[src/rtl/multi_register_file_if.sv]
// Bus bundle for multi_register_file.
// The master drives clear, write and read requests. The slave returns the
// registered read result and the status flags.
interface multi_register_file_if #(
  parameter int WIDTH = 8,
  parameter int AW    = 3
) ();

  logic             clr;
  logic             w_en;
  logic [AW-1:0]    w_addr;
  logic [WIDTH-1:0] in;
  logic             r_en;
  logic [AW-1:0]    r_addr;
  logic [WIDTH-1:0] out;
  logic             r_valid;
  logic             r_uninit;
  logic             addr_err;

  modport master (
    output clr, w_en, w_addr, in, r_en, r_addr,
    input  out, r_valid, r_uninit, addr_err
  );

  modport slave (
    input  clr, w_en, w_addr, in, r_en, r_addr,
    output out, r_valid, r_uninit, addr_err
  );

endinterface

[src/rtl/multi_register_file.sv]
// Bank of DEPTH scratch registers, each WIDTH bits wide.
// The bank has one write port and one read port, and both can be used in the
// same cycle. Read data is registered and appears one cycle after the request.
// Each entry has a written flag. Out-of-range accesses are detected and
// flagged.
// On a same-address read/write, MODE=0 returns the old contents and MODE=1
// returns the incoming data. The write completes in both modes.
module multi_register_file #(
  parameter int WIDTH = 8,
  parameter int DEPTH = 8,
  parameter int AW    = 3,
  parameter int MODE  = 0
) (
  input logic                  clk,
  input logic                  rst,
  multi_register_file_if.slave bus
);

  // One extra bit so that DEPTH == 2**AW is still representable.
  localparam logic [AW:0] DEPTH_C = (AW+1)'(DEPTH);
  localparam bit          WT_C    = (MODE == 1);

  // Storage and per-entry written flags
  logic [WIDTH-1:0] mem_q [DEPTH];
  logic [WIDTH-1:0] mem_d [DEPTH];
  logic [DEPTH-1:0] wr_flag_q;
  logic [DEPTH-1:0] wr_flag_d;

  // Registered read result and status
  logic [WIDTH-1:0] out_q;
  logic [WIDTH-1:0] out_d;
  logic             r_valid_q;
  logic             r_valid_d;
  logic             r_uninit_q;
  logic             r_uninit_d;
  logic             addr_err_q;
  logic             addr_err_d;

  // Address qualification
  logic             w_in_range_s;
  logic             r_in_range_s;
  logic             w_ok_s;
  logic             r_ok_s;
  logic             coll_s;
  logic [DEPTH-1:0] w_sel_s;
  logic [DEPTH-1:0] r_sel_s;

  // Unregistered read mux outputs
  logic [WIDTH-1:0] rd_data_s;
  logic             rd_flag_s;

  // Qualify both addresses against DEPTH (unsigned) and detect a same-entry collision.
  always_comb begin
    w_in_range_s = ({1'b0, bus.w_addr} < DEPTH_C);
    r_in_range_s = ({1'b0, bus.r_addr} < DEPTH_C);
    w_ok_s       = bus.w_en & w_in_range_s;
    r_ok_s       = bus.r_en & r_in_range_s;
    coll_s       = w_ok_s & r_ok_s & (bus.w_addr == bus.r_addr);
  end

  // Decode one-hot entry selects; an out-of-range address selects no entry.
  always_comb begin
    w_sel_s = {DEPTH{1'b0}};
    r_sel_s = {DEPTH{1'b0}};
    for (int i = 0; i < DEPTH; i++) begin
      w_sel_s[i] = w_ok_s & (bus.w_addr == i[AW-1:0]);
      r_sel_s[i] = (bus.r_addr == i[AW-1:0]);
    end
  end

  // AND-OR read mux over the current (pre-write) contents and flags.
  always_comb begin
    rd_data_s = {WIDTH{1'b0}};
    rd_flag_s = 1'b0;
    for (int i = 0; i < DEPTH; i++) begin
      rd_data_s = rd_data_s | (mem_q[i] & {WIDTH{r_sel_s[i]}});
      rd_flag_s = rd_flag_s | (wr_flag_q[i] & r_sel_s[i]);
    end
  end

  // Next bank state: clear wins over a same-cycle write; otherwise the selected entry is written.
  always_comb begin
    mem_d     = mem_q;
    wr_flag_d = wr_flag_q;
    if (bus.clr) begin
      for (int i = 0; i < DEPTH; i++) begin
        mem_d[i] = {WIDTH{1'b0}};
      end
      wr_flag_d = {DEPTH{1'b0}};
    end else begin
      for (int i = 0; i < DEPTH; i++) begin
        mem_d[i] = w_sel_s[i] ? bus.in : mem_q[i];
      end
      wr_flag_d = wr_flag_q | w_sel_s;
    end
  end

  // Next read result: in-range reads see old contents (or new data under write-through),
  // out-of-range reads return zero and report uninitialised, and idle cycles hold data.
  always_comb begin
    out_d      = out_q;
    r_valid_d  = 1'b0;
    r_uninit_d = 1'b0;
    if (r_ok_s) begin
      r_valid_d = 1'b1;
      if (WT_C && coll_s) begin
        out_d      = bus.in;
        r_uninit_d = 1'b0;
      end else begin
        out_d      = rd_data_s;
        r_uninit_d = ~rd_flag_s;
      end
    end else if (bus.r_en) begin
      out_d      = {WIDTH{1'b0}};
      r_valid_d  = 1'b1;
      r_uninit_d = 1'b1;
    end else begin
      out_d      = out_q;
      r_valid_d  = 1'b0;
      r_uninit_d = 1'b0;
    end
    addr_err_d = (bus.w_en & ~w_in_range_s) | (bus.r_en & ~r_in_range_s);
  end

  // State registers; asynchronous reset clears the bank and every output.
  always_ff @(posedge clk or negedge rst) begin
    if (!rst) begin
      for (int i = 0; i < DEPTH; i++) begin
        mem_q[i] <= {WIDTH{1'b0}};
      end
      wr_flag_q  <= {DEPTH{1'b0}};
      out_q      <= {WIDTH{1'b0}};
      r_valid_q  <= 1'b0;
      r_uninit_q <= 1'b0;
      addr_err_q <= 1'b0;
    end else begin
      for (int i = 0; i < DEPTH; i++) begin
        mem_q[i] <= mem_d[i];
      end
      wr_flag_q  <= wr_flag_d;
      out_q      <= out_d;
      r_valid_q  <= r_valid_d;
      r_uninit_q <= r_uninit_d;
      addr_err_q <= addr_err_d;
    end
  end

  assign bus.out      = out_q;
  assign bus.r_valid  = r_valid_q;
  assign bus.r_uninit = r_uninit_q;
  assign bus.addr_err = addr_err_q;

endmodule
[src/flat_wrapper.sv]
// flat-port wrapper written by rule: the top's interface ports become plain ports
module multi_register_file_flat 
#(
  parameter int WIDTH = 8,
  parameter int DEPTH = 8,
  parameter int AW    = 3,
  parameter int MODE  = 0
)
  (clk, rst, bus_clr, bus_w_en, bus_w_addr, bus_in, bus_r_en, bus_r_addr, bus_out, bus_r_valid, bus_r_uninit, bus_addr_err);
  multi_register_file_if #(.WIDTH(WIDTH), .AW(AW)) bus_i ();
  input logic clk;
  input logic rst;
  input wire logic [$bits(bus_i.clr)-1:0] bus_clr;
  input wire logic [$bits(bus_i.w_en)-1:0] bus_w_en;
  input wire logic [$bits(bus_i.w_addr)-1:0] bus_w_addr;
  input wire logic [$bits(bus_i.in)-1:0] bus_in;
  input wire logic [$bits(bus_i.r_en)-1:0] bus_r_en;
  input wire logic [$bits(bus_i.r_addr)-1:0] bus_r_addr;
  output wire logic [$bits(bus_i.out)-1:0] bus_out;
  output wire logic [$bits(bus_i.r_valid)-1:0] bus_r_valid;
  output wire logic [$bits(bus_i.r_uninit)-1:0] bus_r_uninit;
  output wire logic [$bits(bus_i.addr_err)-1:0] bus_addr_err;
  assign bus_i.clr = bus_clr;
  assign bus_i.w_en = bus_w_en;
  assign bus_i.w_addr = bus_w_addr;
  assign bus_i.in = bus_in;
  assign bus_i.r_en = bus_r_en;
  assign bus_i.r_addr = bus_r_addr;
  assign bus_out = bus_i.out;
  assign bus_r_valid = bus_i.r_valid;
  assign bus_r_uninit = bus_i.r_uninit;
  assign bus_addr_err = bus_i.addr_err;
  multi_register_file #(.WIDTH(WIDTH), .DEPTH(DEPTH), .AW(AW), .MODE(MODE)) u_core (.clk(clk), .rst(rst), .bus(bus_i));
endmodule
[config.mk]
export PLATFORM = asap7
export DESIGN_NAME = multi_register_file_flat
export DESIGN_NICKNAME = d
export VERILOG_FILES = /design/src/rtl/multi_register_file_if.sv /design/src/rtl/multi_register_file.sv /design/src/flat_wrapper.sv
export SDC_FILE = /design/constraint.sdc
export NUM_CORES = 1
export LEC_CHECK = 0
export ABC_AREA = 0
export BUFFER_PORTS_ARGS = -buffer_cell BUFx3_ASAP7_75t_R
export CORE_ASPECT_RATIO = 0.8
export CORE_UTILIZATION = 40
export CORNER = TC
export CTS_CLUSTER_SIZE = 25
export DETAILED_ROUTE_END_ITERATION = 8
export GPL_TIMING_DRIVEN = 0
export PLACE_DENSITY = 0.61
export SYNTH_ARGS = -nofsm -noshare
export SYNTH_HDL_FRONTEND = slang
export SYNTH_SLANG_ARGS = --single-unit
[constraint.sdc]
# times in ps, capacitances in fF
create_clock -name clk -period 330 [get_ports clk]
set_input_delay 33 -clock clk [delete_from_list [all_inputs] [get_ports clk]]
set_output_delay 33 -clock clk [all_outputs]
set_load 1 [all_outputs]
== After elaboration in Yosys (flattened, before gate mapping) ==
Index checks and enable logic that the tools add are counted.

* Latch bits: 0
* Flip-flop bits (word level): 82
* Bits of input ports: 19
* Bits in writable memories: 0
* Memory bits (read-only): 0
* Memories kept: 0

* Shift operators: 0
* Bitwise logic cells: 40
* Muxes and demuxes: 13
* $mul: 0
* Order comparisons: 0
* Add/sub/neg operators: 0
* Div/mod/pow operators: 0
* Equality and inequality tests: 14
* Reduce and logical (&&, ||, !) cells: 10

{| class="wikitable"
|+ Operators by type and width
! cell !! count
|-
| $mux 8 || 10
|-
| $and 8x8->8 || 8
|-
| $mux 64 || 1
|-
| $or 8x8->8 || 8
|-
| $eq 3x3->1 const B || 8
|-
| $and 1x1->1 || 16
|-
| $reduce_bool 2->1 || 8
|-
| $eq 3x2->1 const B || 4
|-
| $or 1x1->1 || 7
|-
| $eq 3x1->1 const B || 2
|-
| $logic_not 3->1 || 2
|-
| $mux 1 || 2
|-
| $not 1->1 || 1
|}

== Depth between registers and ports, before layout ==
Gate-level depths: netlist of the first run.

* Word-level depth: 11
* Gate-level depth with buffers: 6

== Worst setup path after synthesis of the first run ==
OpenSTA, ideal clock, no wires.

* Kind: in2reg
* From: input bus_w_en
* To: register u_core.mem_q[54] in the netlist's numbering
* Cell stages on the path: 6
* Buffers on the path: 2
* Arrival: 172.9 ps
* Setup time: 19.6 ps
* Setup slack: 137.5 ps
* Cells stage by stage: INVx1 > OR4x1 > BUFx3 > BUFx4f > NAND2x1 > OA211x2

* Cells in the longest elaborated chain, start to end: 2

{| class="wikitable"
|+ Ends and longest elaborated chain
! what !! RTL line !! source
|-
| start: declaration || flat_wrapper.sv:14 || <nowiki>input wire logic [$bits(bus_i.w_en)-1:0] bus_w_en;</nowiki>
|-
| $and 1x1->1 || multi_register_file.sv:66 || <nowiki>w_sel_s[i] = w_ok_s & (bus.w_addr == i[AW-1:0]);</nowiki>
|-
| $reduce_bool 2->1 (no source line) || n/a ||
|-
| end signal: indexed assignment || multi_register_file.sv:129 || <nowiki>mem_q[i] <= {WIDTH{1'b0}};</nowiki>
|-
| end signal: indexed assignment || multi_register_file.sv:138 || <nowiki>mem_q[i] <= mem_d[i];</nowiki>
|-
| end: declaration || multi_register_file.sv:24 || <nowiki>logic [WIDTH-1:0] mem_q [DEPTH];</nowiki>
|}

Every way passes these cells.
A chain may end at the register's enable or synchronous reset.

== Worst setup path after layout of the first run ==
* From: register u_core.out_q[3] (netlist: u_core.bus.out[3])
* To: output bus_out[3]

{| class="wikitable"
|+ RTL lines
! what !! RTL line !! source
|-
| start: declaration || multi_register_file.sv:30 || <nowiki>logic [WIDTH-1:0] out_q;</nowiki>
|-
| start signal: assignment || multi_register_file.sv:132 || <nowiki>out_q <= {WIDTH{1'b0}};</nowiki>
|-
| start signal: assignment || multi_register_file.sv:141 || <nowiki>out_q <= out_d;</nowiki>
|-
| end: declaration || flat_wrapper.sv:19 || <nowiki>output wire logic [$bits(bus_i.out)-1:0] bus_out;</nowiki>
|}

No word-level cell between the ends.

==> results.txt, run 1 <==
The setup check on the worst reg-to-reg path leaves a slack of 132 ps. The run finished with clean final reports. The total placed instance area is 72.51 µm².

The pin count of the biggest net entering global routing came out at 83. The distinct cell type count of the synthesized netlist is 29. The TritonCTS clock tree is built. For the worst setup path, the data arrival time is 166 ps. For this run, the total global-route usage over all layers was measured as 0.09166. Of the available clock period, the critical path in the final layout requires 0.6043.

The first-pass GRT wire length is 2411 µm. The die is 13.34 µm tall. The horizontal die dimension is 16.18 µm. The overall power is 0.4857 mW. The tool flagged a number of max-cap violations equal to 0. The average wire per cell in the routed design came out at 2.442 µm.

The count of clock tree sinks came out at 82. The area of the core region is 156.6 µm². The sort of element at the start of the critical path is a flip-flop.

The combined area of all synthesized cells came out at 64.30 µm². The worst slack at placement is 98.69 ps. Along the worst path, the maximum fanout reaches 2. The post-layout net count is 583. The repair_antennas step left the layout with diodes totalling 0.

The length of the first detailed-routing pass in iterations is 4. The total DRC errors in the routed layout is 0. The worst setup path is captured at an output pin. Following the worst setup path forward leads to its endpoint at bus_out[3]. The number of gates resized after cts is 0. The total overflow left after global routing is 0. After routing the design area is 75.03 µm². The post-layout utilization of the core is 0.4791.

At the later pin of the worst-skew pair, clock insertion delay measures 66 ps. The cell leakage power came out at 51.01 nW. The kind of critical path is flip-flop to output pin.

The top achievable clock speed came out at 5015 MHz. The number of failing setup endpoints in the final timing report is 0. The initial core utilization is 0.4105. The count of warnings emitted by yosys came out at 1. Counting the buffers created by CTS gives 9.

The reg-to-reg critical path endpoint is u_core.bus.out[5]$_DFFE_PN0P_. The overall die area came out at 215.8 µm². The fill cell total of the finished layout is 824. For the final routed database, the setup TNS stands at 0 ps. The count of boundary I/O pins is 30. The cell area power density came out at 6473 nW/µm².

The share of the Yosys chip area taken by registers is 0.4834. The number of routed nets with antenna violations is 0. The final critical-path setup slack came out at 130.6 ps. The peak ir drop on the vdd network is 2.294 mV. The max-slew violation count was 0. The source of the worst register-to-register timing path is u_core.mem_q[61]$_DFFE_PN0P_. Counting tap cells, the placed design contains a total of 623 instances. The path depth of the worst reg2reg path is 4.

During placement, the flow inserted port buffers numbering 26. The total wire length after detailed routing came out at 1590 µm. The number of design-rule violations left by the first detailed-router iteration came out at 115. The placed wire-length estimate after detailed placement came out at 1100 µm. The clock-pin slew on the worst setup and hold paths is 26 ps. The worst clock skew on the final layout is 3.977 ps. The classification of the worst-slack hold path is input pin to flip-flop. Setup repair after global routing left no endpoint under its margin. The final critical path time including I/O delays and setup is 199.4 ps. The count of non-filler cells in the finished layout is 651. The via density per instance came out at 7.237. The cell count after synthesis came out at 434. The via count of the first global-routing pass came out at 4246. The critical path starts at u_core.bus.out[3]$_DFFE_PN0P_.

The final hold violation count came to 0. The weighted congestion reported at the end of routability-driven placement came out at 0.5893. In the final layout, the share of cells above drive strength 1 is 0.3339. Hold timing on the final database bottoms out at a slack of 4.913 ps. The clock passes through at most 2 buffers. In this run the number of H-tree levels came out at 3.

The required time of the critical path came out at 297 ps. The detailed-route via count is 4711. The synthesis-to-layout area growth came out at 16.69%. The placement row count is 41. The slew of the pin with the lowest slew margin is 274.6 ps. After synthesis, the mean cell area works out to 0.1482 µm². Measured against its own limit, the worst slew margin works out to 0.1420.

The tree is rooted in a BUFx4. The flop and latch count out of synthesis came out at 82.
==> final cells by class <==
| cell class | instances | area, µm² | area share |
|---|---|---|---|
| sequential | 82 | 31.08 | 0.4143 |
| multi-input combinational | 265 | 27.28 | 0.3636 |
| buffer | 39 | 3.805 | 0.05072 |
| tie | 83 | 3.630 | 0.04839 |
| timing repair buffer | 38 | 3.149 | 0.04197 |
| tap | 82 | 2.391 | 0.03187 |
| inverter | 46 | 2.041 | 0.02721 |
| clock buffer | 12 | 1.341 | 0.01788 |
| clock inverter | 4 | 0.3062 | 0.004081 |
==> metal layers <==
metal / routed length [µm] / share of wire / vias up / global-route usage
M7: 0 / 0 / - / 0
M6: 0 / 0 / 0 / 0
M5: 19 / 0.012 / 0 / 0.01539
M4: 186 / 0.12 / 23 / 0.03255
M3: 755 / 0.47 / 328 / 0.1744
M2: 628 / 0.39 / 2693 / 0.2283
M1: - / - / 1667 / -
==> sequential cells by signal (all words and copies together), names as in the netlist <==
| signal | count |
|---|---|
| u_core.bus.out | 8 |
| u_core.mem_q | 64 |
| u_core.bus.r_valid | 1 |
| u_core.wr_flag_q | 8 |
| u_core.bus.r_uninit | 1 |
==> layout by cell type, fill, tap and decap left out <==
cell         instances
OA22x2               2
OA21x2               4
AO32x1               2
OR5x1                1
INVx4                1
NAND2x1             89
TIELOx1              1
BUFx8                2
AOI21x1             16
TIEHIx1             82
BUFx3               41
OA211x2             73
AO21x1               6
INVx1               45
NOR2x1               5
DFFASRHQNx1         82
AO221x1              2
BUFx6f               2
AND2x2               7
AO33x2               1
OAI21x1              1
BUFx4                9
BUFx12f              2
BUFx4f               5
AND3x1               7
OA31x2               6
AND4x1               7
OR2x2                3
OR3x1               23
OR4x1               10
BUFx2               28
INVx3                4
==> worst min-delay path by stage <==
| stage | endpoint | start | cells past startpoint | slack [ps] |
|---|---|---|---|---|
| global route | u_core.mem_q[1]$_DFFE_PN0P_ | bus_in[1] | 2 | 0.4 |
| floorplan | u_core.bus.out[0]$_DFFE_PN0P_ | rst | 0 | 12 |
| detailed placement | u_core.bus.r_valid$_DFF_PN0_ | bus_r_en | 1 | 38 |
| CTS | u_core.mem_q[39]$_DFFE_PN0P_ | bus_in[7] | 2 | 0.2 |
| global placement | u_core.bus.r_valid$_DFF_PN0_ | bus_r_en | 1 | 38 |
| finish | u_core.mem_q[25]$_DFFE_PN0P_ | bus_in[1] | 2 | 5 |
==> report_power, final <==
group,switching (mW),total [mW],leakage (nW),internal [mW]
clock network,0.103,0.181,1.95,0.0773
logic,0.0581,0.101,36.9,0.0433
registers,0.00932,0.204,12.2,0.194
==> cell usage after synthesis (all sizes together) <==
library cell,instances,area share
AO221,2,0.0045
TIELO,1,0.00068
AND3,7,0.0095
AO32,2,0.0036
TIEHI,1,0.00068
OA211,73,0.13
NOR2,5,0.0068
OA31,6,0.020
AND4,7,0.011
AND2,7,0.0095
OAI21,1,0.0018
INV,46,0.032
DFFASRHQN,82,0.48
AOI21,16,0.029
OR5,1,0.0018
AO21,6,0.0082
OA21,4,0.0063
AO33,1,0.0023
NAND2,89,0.12
OA22,2,0.0045
OR4,10,0.016
BUF,39,0.059
OR3,23,0.031
OR2,3,0.0041
==> worst max-delay path, stage by stage (launching register included) <==
cell,delay [ps]
DFFASRHQNx1,68
INVx1,14
BUFx3,18
==> logic make-up (layout without fill, tap and decap cells) <==
family,after synthesis,in the layout,share of synthesized area
AOI/OAI and AO/OA,113,113,0.2132
buffers and inverters,85,139,0.09093
DFF,82,82,0.4834
other,2,83,0.001361
and+or+nand+nor,152,152,0.2111
==> what timing repair did <==
item                                   4_1_cts  5_1_grt
endpoints found under the hold margin        9       26
hold buffers                                 6        6
setup buffers                                0        0
setup endpoints to repair                    0        0
No activity file was read; power rests on OpenSTA's default activity.
==> run 2: changes to the inputs <==
==> constraint.sdc (replaced) <==
# times in ps, capacitances in fF
create_clock -name clk -period 186 [get_ports clk]
set_input_delay 18.6 -clock clk [delete_from_list [all_inputs] [get_ports clk]]
set_output_delay 18.6 -clock clk [all_outputs]
set_load 1 [all_outputs]
==> run 2 against run 1 <==
  * The run now ends with setup timing unresolved
  * First-iteration DRC count grew 12%
  * Routed wire length up 0.75%
  * Flip-flop and latch count stayed put
  * Critical path depth up 2
  * Power grew 80%
  * Hold slack lost 1.0 ps
  * Worst setup slack worse by 140 ps
  * Via count is 2.2% higher
  * Global-route usage grew 0.097 points
  * Sequential share of layout area fell by 0.88 points
  * Critical path type is now flip-flop to flip-flop
  * Largest power group unchanged
  * Highest routed layer unchanged
==> results.txt, run 2 (synthesis gave the netlist of run 1 again) <==
Status: complete, but fails checks (was completed). The final reports fail on setup timing. Commonest non-fill, non-tap cells in the layout: NAND2x1, DFFASRHQNx1, TIEHIx1 (unchanged).

The area of the multi-input gates is 27.28 µm² (unchanged). The portion of total power attributed to sequential cells came out at 0.412 (was 0.419). The post-layout net count came out at 602 (was 583). The reported net switching power is 0.3062 mW (was 0.1707 mW). The number of design-rule violations left by the first detailed-router iteration is 129 (was 115). The area of the core region came to 156.6 µm² (unchanged). The height of the die came out at 13.34 µm (unchanged). The required time of the critical path is 236 ps (was 297 ps).

The cell area power density was 11410 nW/µm² (was 6473 nW/µm²). The weighted congestion reported at the end of routability-driven placement came to 0.5893 (unchanged). The total wire length after detailed routing came out at 1602 µm (was 1590 µm). The quantity of I/O buffers inserted on ports is 26 (unchanged).

The global routing M2 resource utilization is 0.2305 (was 0.2283). The part of the power in the clock network is 0.368 (was 0.372). The slew of the pin with the lowest slew margin came out at 279.1 ps (was 274.6 ps).

The clock-pin slew on the worst setup and hold paths is 25 ps (was 26 ps). The horizontal die dimension came out at 16.18 µm (unchanged). The nature of the critical path endpoint is a flip-flop (was output pin). The total number of H-tree levels came to 3 (unchanged). The fraction of final layout cells sized beyond drive strength 1 came out at 0.3571 (was 0.3339). The ratio of final minimum period to clock period is 1.048. The worst hold slack across all endpoints came to 3.897 ps (was 4.913 ps). The register with the highest flop count is u_core.mem_q (unchanged). The worst slack at placement came out at -30.91 ps (was 98.69 ps). The relative max-transition margin is 0.1279 (was 0.1420).

The total congestion overflow came out at 0 (unchanged). The number of flip-flops under the largest register name was 64 (unchanged). The arrival time at the worst endpoint is 245 ps (was 166 ps).

The overall die area came out at 215.8 µm² (unchanged). The storage element area came out at 31.08 µm² (unchanged). The number of routed nets with antenna violations is 0 (unchanged). The cell leakage power came out at 53.59 nW (was 51.01 nW). The count of placed standard cells including taps was 623 (unchanged). The count of non-filler cells in the finished layout is 670 (was 651).

The via density per instance is 7.188 (was 7.237). The routing usage on M3 is 0.1771 (was 0.1744). The commonest non-fill, non-tap cell in the layout was NAND2x1 (unchanged). The routed design could run at a clock period as short as 194.9 ps.

The kind of critical path is flip-flop to flip-flop (was flip-flop to output pin). The internal portion of total power is 0.5680 mW (was 0.3149 mW). The peak ir drop on the vdd network came out at 4.091 mV (was 2.294 mV). The first-pass GRT wire length is 2441 µm (was 2411 µm).

The total placed instance area is 72.51 µm² (unchanged). The max-slew violation count was 0 (unchanged). The later-pin clock latency in the skew report is 66 ps (about the same). The initial core utilization came out at 0.4105 (unchanged).

The final hold violation count is 0 (unchanged). The largest fanout on the critical path is 2 (unchanged). The TritonCTS clock tree is built (unchanged). The length of the first detailed-routing pass in iterations was 4 (unchanged).

The maximum clock path buffer count is 2 (unchanged). The total DRC errors in the routed layout came to 0 (unchanged). The sort of element at the start of the critical path is a flip-flop (unchanged). The fill cell total of the finished layout came to 828 (was 824). The cell area after layout is 76.66 µm² (was 75.03 µm²). The largest stage delay on the critical path came to 69 ps (was 68 ps). Ordered list of cells on the worst path: OR4x1, NAND2x1, AO221x1, OA31x2 (was INVx1, BUFx3). The placement row count came out at 41 (unchanged). The number of inserted diodes came to 0 (unchanged). The M4 track demand over resource is 0.03201 (was 0.03255). The average wire per cell in the routed design came out at 2.391 µm (was 2.442 µm). The number of clock buffers inserted by TritonCTS is 9 (unchanged).

The placed wire-length estimate after detailed placement is 1100 µm (unchanged). The post-layout utilization of the core is 0.4895 (was 0.4791). The classification of the worst-slack hold path is input pin to asynchronous set/reset pin (was input pin to flip-flop). The via count of the first global-routing pass is 4339 (was 4246). The worst clock skew on the final layout is 3.608 ps (was 3.977 ps). The sum of negative setup slack is -11.62 ps (was 0 ps).

The count of boundary I/O pins was 30 (unchanged). The top achievable clock speed came out at 5131 MHz. The final critical-path setup slack came out at -8.904 ps (was 130.6 ps).

Unrepaired setup endpoints after global routing: true (was false). The clock root buffer is BUFx4 (unchanged). The critical-path cell with the highest stage delay is DFFASRHQNx1 (unchanged). The portion of total power attributed to combinational logic is 0.220 (was 0.209).

The overall power was 0.8743 mW (was 0.4857 mW). The pin count of the biggest net entering global routing came to 83 (unchanged). The synthesis-to-layout area growth is 19.23% (was 16.69%). The highest-utilization routing layer at the global route stage is M2 (unchanged). The number of max-capacitance violations reported came to 0 (unchanged). The global router's overall resource usage is 0.09263 (was 0.09166).

The fraction of power spent switching nets came out at 0.3502 (was 0.3514). The number of failing setup endpoints in the final timing report is 3 (was 0). The count of clock tree sinks was 82 (unchanged). The detailed-route via count is 4816 (was 4711).
[run 2: cell count changes in the layout (fill, tap and decap cells not counted), sizes merged]
cell,change
BUF,+19
[run 2: final timing paths]
| check | startpoint | endpoint | slack [ps] | cells after the start |
|---|---|---|---|---|
| setup / recovery | u_core.mem_q[61]$_DFFE_PN0P_ | u_core.bus.out[5]$_DFFE_PN0P_ | -9 | 4 |
| hold / removal | rst | u_core.mem_q[19]$_DFFE_PN0P_ | 4 | 2 |
| setup reg to reg | u_core.mem_q[61]$_DFFE_PN0P_ | u_core.bus.out[5]$_DFFE_PN0P_ | -9 | 4 |
| hold reg to reg | u_core.wr_flag_q[2]$_DFF_PN0_ | u_core.wr_flag_q[2]$_DFF_PN0_ | 58 | 1 |
| max in group asynchronous | rst | u_core.mem_q[6]$_DFFE_PN0P_ | 110 | 2 |
| min in group clk | bus_in[7] | u_core.mem_q[39]$_DFFE_PN0P_ | 5 | 3 |
[run 2: cell type report]
type                    count  share of cell area
multi-input cells         265              0.3558
plain buffers              39             0.04964
clock inverters             4            0.003994
repair buffers             57             0.06219
tie cells                  83             0.04736
clock buffers              12             0.01750
well taps                  82             0.03119
flip-flops and latches     82              0.4055
inverters                  46             0.02682
[run 2: metal layers]
layer  share of wire  vias to the layer above  wire [µm]
M1                 -                     1705          -
M7                 0                        -          0
M3              0.48                      347        765
M4              0.12                       21        187
M2              0.39                     2743        629
M6                 0                        0          0
M5             0.012                        0         20
[run 2: what timing repair did]
item / CTS / global route
pin swaps: 6 / 9
gates resized for setup: 0 / 1
endpoints found under the setup margin: 11 / 16
hold buffers: 13 / 2
setup buffers: 10 / 6
cloned: 0 / 0
hold endpoints to repair: 73 / 3
[run 2: worst max-delay path: cells and delay by family, from the launching register on]
| family | cells | cell delay, ps |
|---|---|---|
| DFF | 1 | 69 |
| and+or+nand+nor | 2 | 53 |
| AOI/OAI and AO/OA | 2 | 57 |
[run 2: power by group through the flow]
stage | Clock (mW) | Sequential, mW | Combinational, mW
after detailed placement | 0 | 0.372 | 0.174
final | 0.321 | 0.360 | 0.193
after global routing | 0.341 | 0.362 | 0.203
after floorplan | 0 | 0.369 | 0.121
after global placement | 0 | 0.371 | 0.174
after CTS | 0.325 | 0.360 | 0.187
==> run 3: changes to the inputs <==
--- a/config.mk
+++ b/config.mk
@@ -13,6 +13,7 @@
 export CTS_CLUSTER_SIZE = 25
 export DETAILED_ROUTE_END_ITERATION = 8
 export GPL_TIMING_DRIVEN = 0
+export HOLD_SLACK_MARGIN = 10.0
 export PLACE_DENSITY = 0.61
 export SYNTH_ARGS = -nofsm -noshare
 export SYNTH_HDL_FRONTEND = slang
==> run 3 against run 2 <==
  * The flow still finishes with violations (setup timing)
  * Register-to-register slack barely moved
  * Cell area rose by 0.95%
  * Die area did not move
  * Power rose by 0.43%
  * Combinational power barely moved
  * First-iteration DRC count rose by 3.9%
  * Flip-flop and latch count did not move
==> results.txt, run 3 (synthesis gave the netlist of run 1 again) <==
Violations in the final reports: setup timing (unchanged). The part of the power in the clock network is 0.366 (was 0.368). The peak ir drop on the vdd network was 4.077 mV (was 4.091 mV). The horizontal die dimension is 16.18 µm (unchanged). The total wire length after detailed routing was 1618 µm (was 1602 µm). The critical path endpoint is u_core.bus.out[5]$_DFFE_PN0P_ (unchanged). The length of the first detailed-routing pass in iterations came out at 4 (unchanged). The top achievable clock speed is 5136 MHz (was 5131 MHz).

The count of clock tree sinks is 82 (unchanged). The weighted congestion reported at the end of routability-driven placement came out at 0.5893 (unchanged). The nature of the critical path endpoint is a flip-flop (unchanged).

The final critical path time including I/O delays and setup came out at 194.7 ps (was 194.9 ps). The detailed-route via count is 4854 (was 4816). The total number of H-tree levels came to 3 (unchanged).

The overall die area is 215.8 µm² (unchanged). The arrival time at the worst endpoint came out at 244 ps (was 245 ps). The quantity of I/O buffers inserted on ports is 26 (unchanged).

The ratio of final minimum period to clock period came out at 1.047 (was 1.048). The count of boundary I/O pins is 30 (unchanged). The register with the highest flop count was u_core.mem_q (unchanged). The slew of the pin with the lowest slew margin is 290.1 ps (was 279.1 ps). The via count of the first global-routing pass is 4374 (was 4339). The total DRC errors in the routed layout is 0 (unchanged). The final critical-path setup slack was -8.706 ps (was -8.904 ps). The kind of critical path is flip-flop to flip-flop (unchanged). The synthesis-to-layout area growth was 20.36% (was 19.23%). The source of the worst register-to-register timing path is u_core.mem_q[61]$_DFFE_PN0P_ (unchanged). The sort of element at the start of the critical path is a flip-flop (unchanged). The number of gates on the worst path with buffers counted is 4 (unchanged). The placed wire-length estimate after detailed placement came to 1100 µm (unchanged).

Status: complete, but fails checks (unchanged). The via density per instance came out at 7.138 (was 7.188). The first-pass GRT wire length came out at 2457 µm (was 2441 µm).

The height of the die is 13.34 µm (unchanged). The number of routed nets with antenna violations came to 0 (unchanged). The fraction of final layout cells sized beyond drive strength 1 came to 0.3679 (was 0.3571). The buffers plus inverters on the worst setup path is 0 (unchanged). The reg-to-reg critical path endpoint is u_core.bus.out[5]$_DFFE_PN0P_ (unchanged). The placement row count came out at 41 (unchanged). The number of failing setup endpoints in the final timing report came to 2 (was 3). The classification of the worst-slack hold path was input pin to asynchronous set/reset pin (unchanged). The number of max-capacitance violations reported came out at 0 (unchanged). The required time of the critical path is 236 ps (about the same). Ordered list of cells on the worst path: OR4x1, NAND2x1, AO221x1, OA31x2 (unchanged). Unrepaired setup endpoints after global routing: true (unchanged). The portion of total power attributed to combinational logic came out at 0.223 (was 0.220). The relative max-transition margin is 0.09335 (was 0.1279). The number of flip-flops under the largest register name is 64 (unchanged). The largest stage delay on the critical path is 69 ps (about the same). The number of inserted diodes is 0 (unchanged).

The number of design-rule violations left by the first detailed-router iteration was 134 (was 129). The portion of total power attributed to sequential cells is 0.410 (was 0.412). The register-to-register path setup slack came out at -9 ps (about the same). The worst clock skew on the final layout came to 3.675 ps (was 3.608 ps).

The internal portion of total power is 0.5705 mW (was 0.5680 mW). The average wire per cell in the routed design came out at 2.379 µm (was 2.391 µm). The sum of negative setup slack came out at -10.32 ps (was -11.62 ps).

The path depth of the worst reg2reg path came to 4 (unchanged). The final hold violation count is 0 (unchanged). The largest fanout on the critical path came out at 2 (unchanged). The commonest non-fill, non-tap cell in the layout is NAND2x1 (unchanged). The reported net switching power is 0.3075 mW (was 0.3062 mW). The fraction of power spent switching nets is 0.3502 (about the same). The initial core utilization came out at 0.4105 (unchanged). The clock-pin slew on the worst setup and hold paths came out at 25 ps (about the same). The cell area power density is 11350 nW/µm² (was 11410 nW/µm²).

The max-slew violation count is 0 (unchanged). The critical-path cell with the highest stage delay was DFFASRHQNx1 (unchanged). The number of clock buffers inserted by TritonCTS came out at 9 (unchanged). The global router's overall resource usage is 0.09324 (was 0.09263). The startpoint of the worst setup timing path is u_core.mem_q[61]$_DFFE_PN0P_ (unchanged).

The post-layout net count came out at 612 (was 602). Commonest non-fill, non-tap cells in the layout: NAND2x1, DFFASRHQNx1, TIEHIx1 (unchanged). The later-pin clock latency in the skew report came to 66 ps (about the same).

The TritonCTS clock tree is built (unchanged). The cell leakage power is 54.32 nW (was 53.59 nW). The cell type group with the largest total delay on the critical path is flip-flops (unchanged).

The pin count of the biggest net entering global routing was 83 (unchanged). The total congestion overflow is 0 (unchanged). The worst hold slack across all endpoints came out at 3.014 ps (was 3.897 ps). The clock root buffer is BUFx4 (unchanged). The area of the core region came to 156.6 µm² (unchanged). The maximum clock path buffer count is 2 (unchanged).
## run 3: cell count changes in the layout (fill, tap and decap cells not counted), sizes merged
cell,before,now
BUF,108,118
## run 3: what timing repair did
action | 4_1_cts | 5_1_grt
pin swaps | 6 | 9
setup endpoints to repair | 11 | 16
endpoints found under the hold margin | 138 | 2
cloned | 0 | 0
resized for setup | 0 | 1
hold buffers | 24 | 1
setup buffers | 10 | 6
## run 3: worst min path at each step
| stage | to | slack (ps) | cells past startpoint |
|---|---|---|---|
| after global routing | u_core.mem_q[19]$_DFFE_PN0P_ | 16 | 2 |
| after floorplan | u_core.bus.out[0]$_DFFE_PN0P_ | -3 | 0 |
| final | u_core.mem_q[21]$_DFFE_PN0P_ | 3 | 2 |
| after detailed placement | u_core.bus.r_valid$_DFF_PN0_ | 24 | 1 |
| after CTS | u_core.wr_flag_q[1]$_DFF_PN0_ | 10 | 4 |
| after global placement | u_core.bus.r_valid$_DFF_PN0_ | 24 | 1 |
## run 3: per-layer routing
metal  up-vias  wire length [µm]  global-route usage
M1        1725                 -                   -
M2        2742               632              0.2305
M3         365               768              0.1799
M4          22               195             0.03182
M5           0                21             0.01558
M6           0                 0                   0
M7           -                 0                   0
## run 3: stage by stage
| stage | cell area (µm²) | instances | setup slack (ps) | power, mW | utilization |
|---|---|---|---|---|---|
| after detailed placement | 72.51 | 623 | -30.91 | 0.5456 | 0.4629 |
| after CTS | 76.78 | 673 | -12.16 | 0.8761 | 0.4902 |
| after global placement | 72.51 | 623 | -32.64 | 0.5450 | 0.4629 |
| after floorplan | 67.84 | 515 | 0.1366 | 0.4896 | - |
| after global routing | 77.39 | 680 | -14.89 | 0.9088 | 0.4941 |
| final | 77.39 | 680 | -8.706 | 0.8781 | 0.4941 |
## run 3: area by class of cell
| class | count | area (µm²) |
|---|---|---|
| Tie cell | 83 | 3.630 |
| Fill cell | 832 | 79.23 |
| Timing Repair Buffer | 67 | 5.497 |
| Sequential cell | 82 | 31.08 |
| Inverter | 46 | 2.056 |
| Clock buffer | 12 | 1.341 |
| Tap cell | 82 | 2.391 |
| Buffer | 39 | 3.805 |
| Multi-Input combinational cell | 265 | 27.28 |
| Clock inverter | 4 | 0.3062 |
## run 3: power by group through the flow
stage          registers, mW  clock network (mW)  logic [mW]
3_5_place_dp           0.372                   0       0.174
6_report               0.360               0.321       0.196
5_1_grt                0.362               0.341       0.206
4_1_cts                0.360               0.325       0.190
3_3_place_gp           0.371                   0       0.174
2_1_floorplan          0.369                   0       0.121
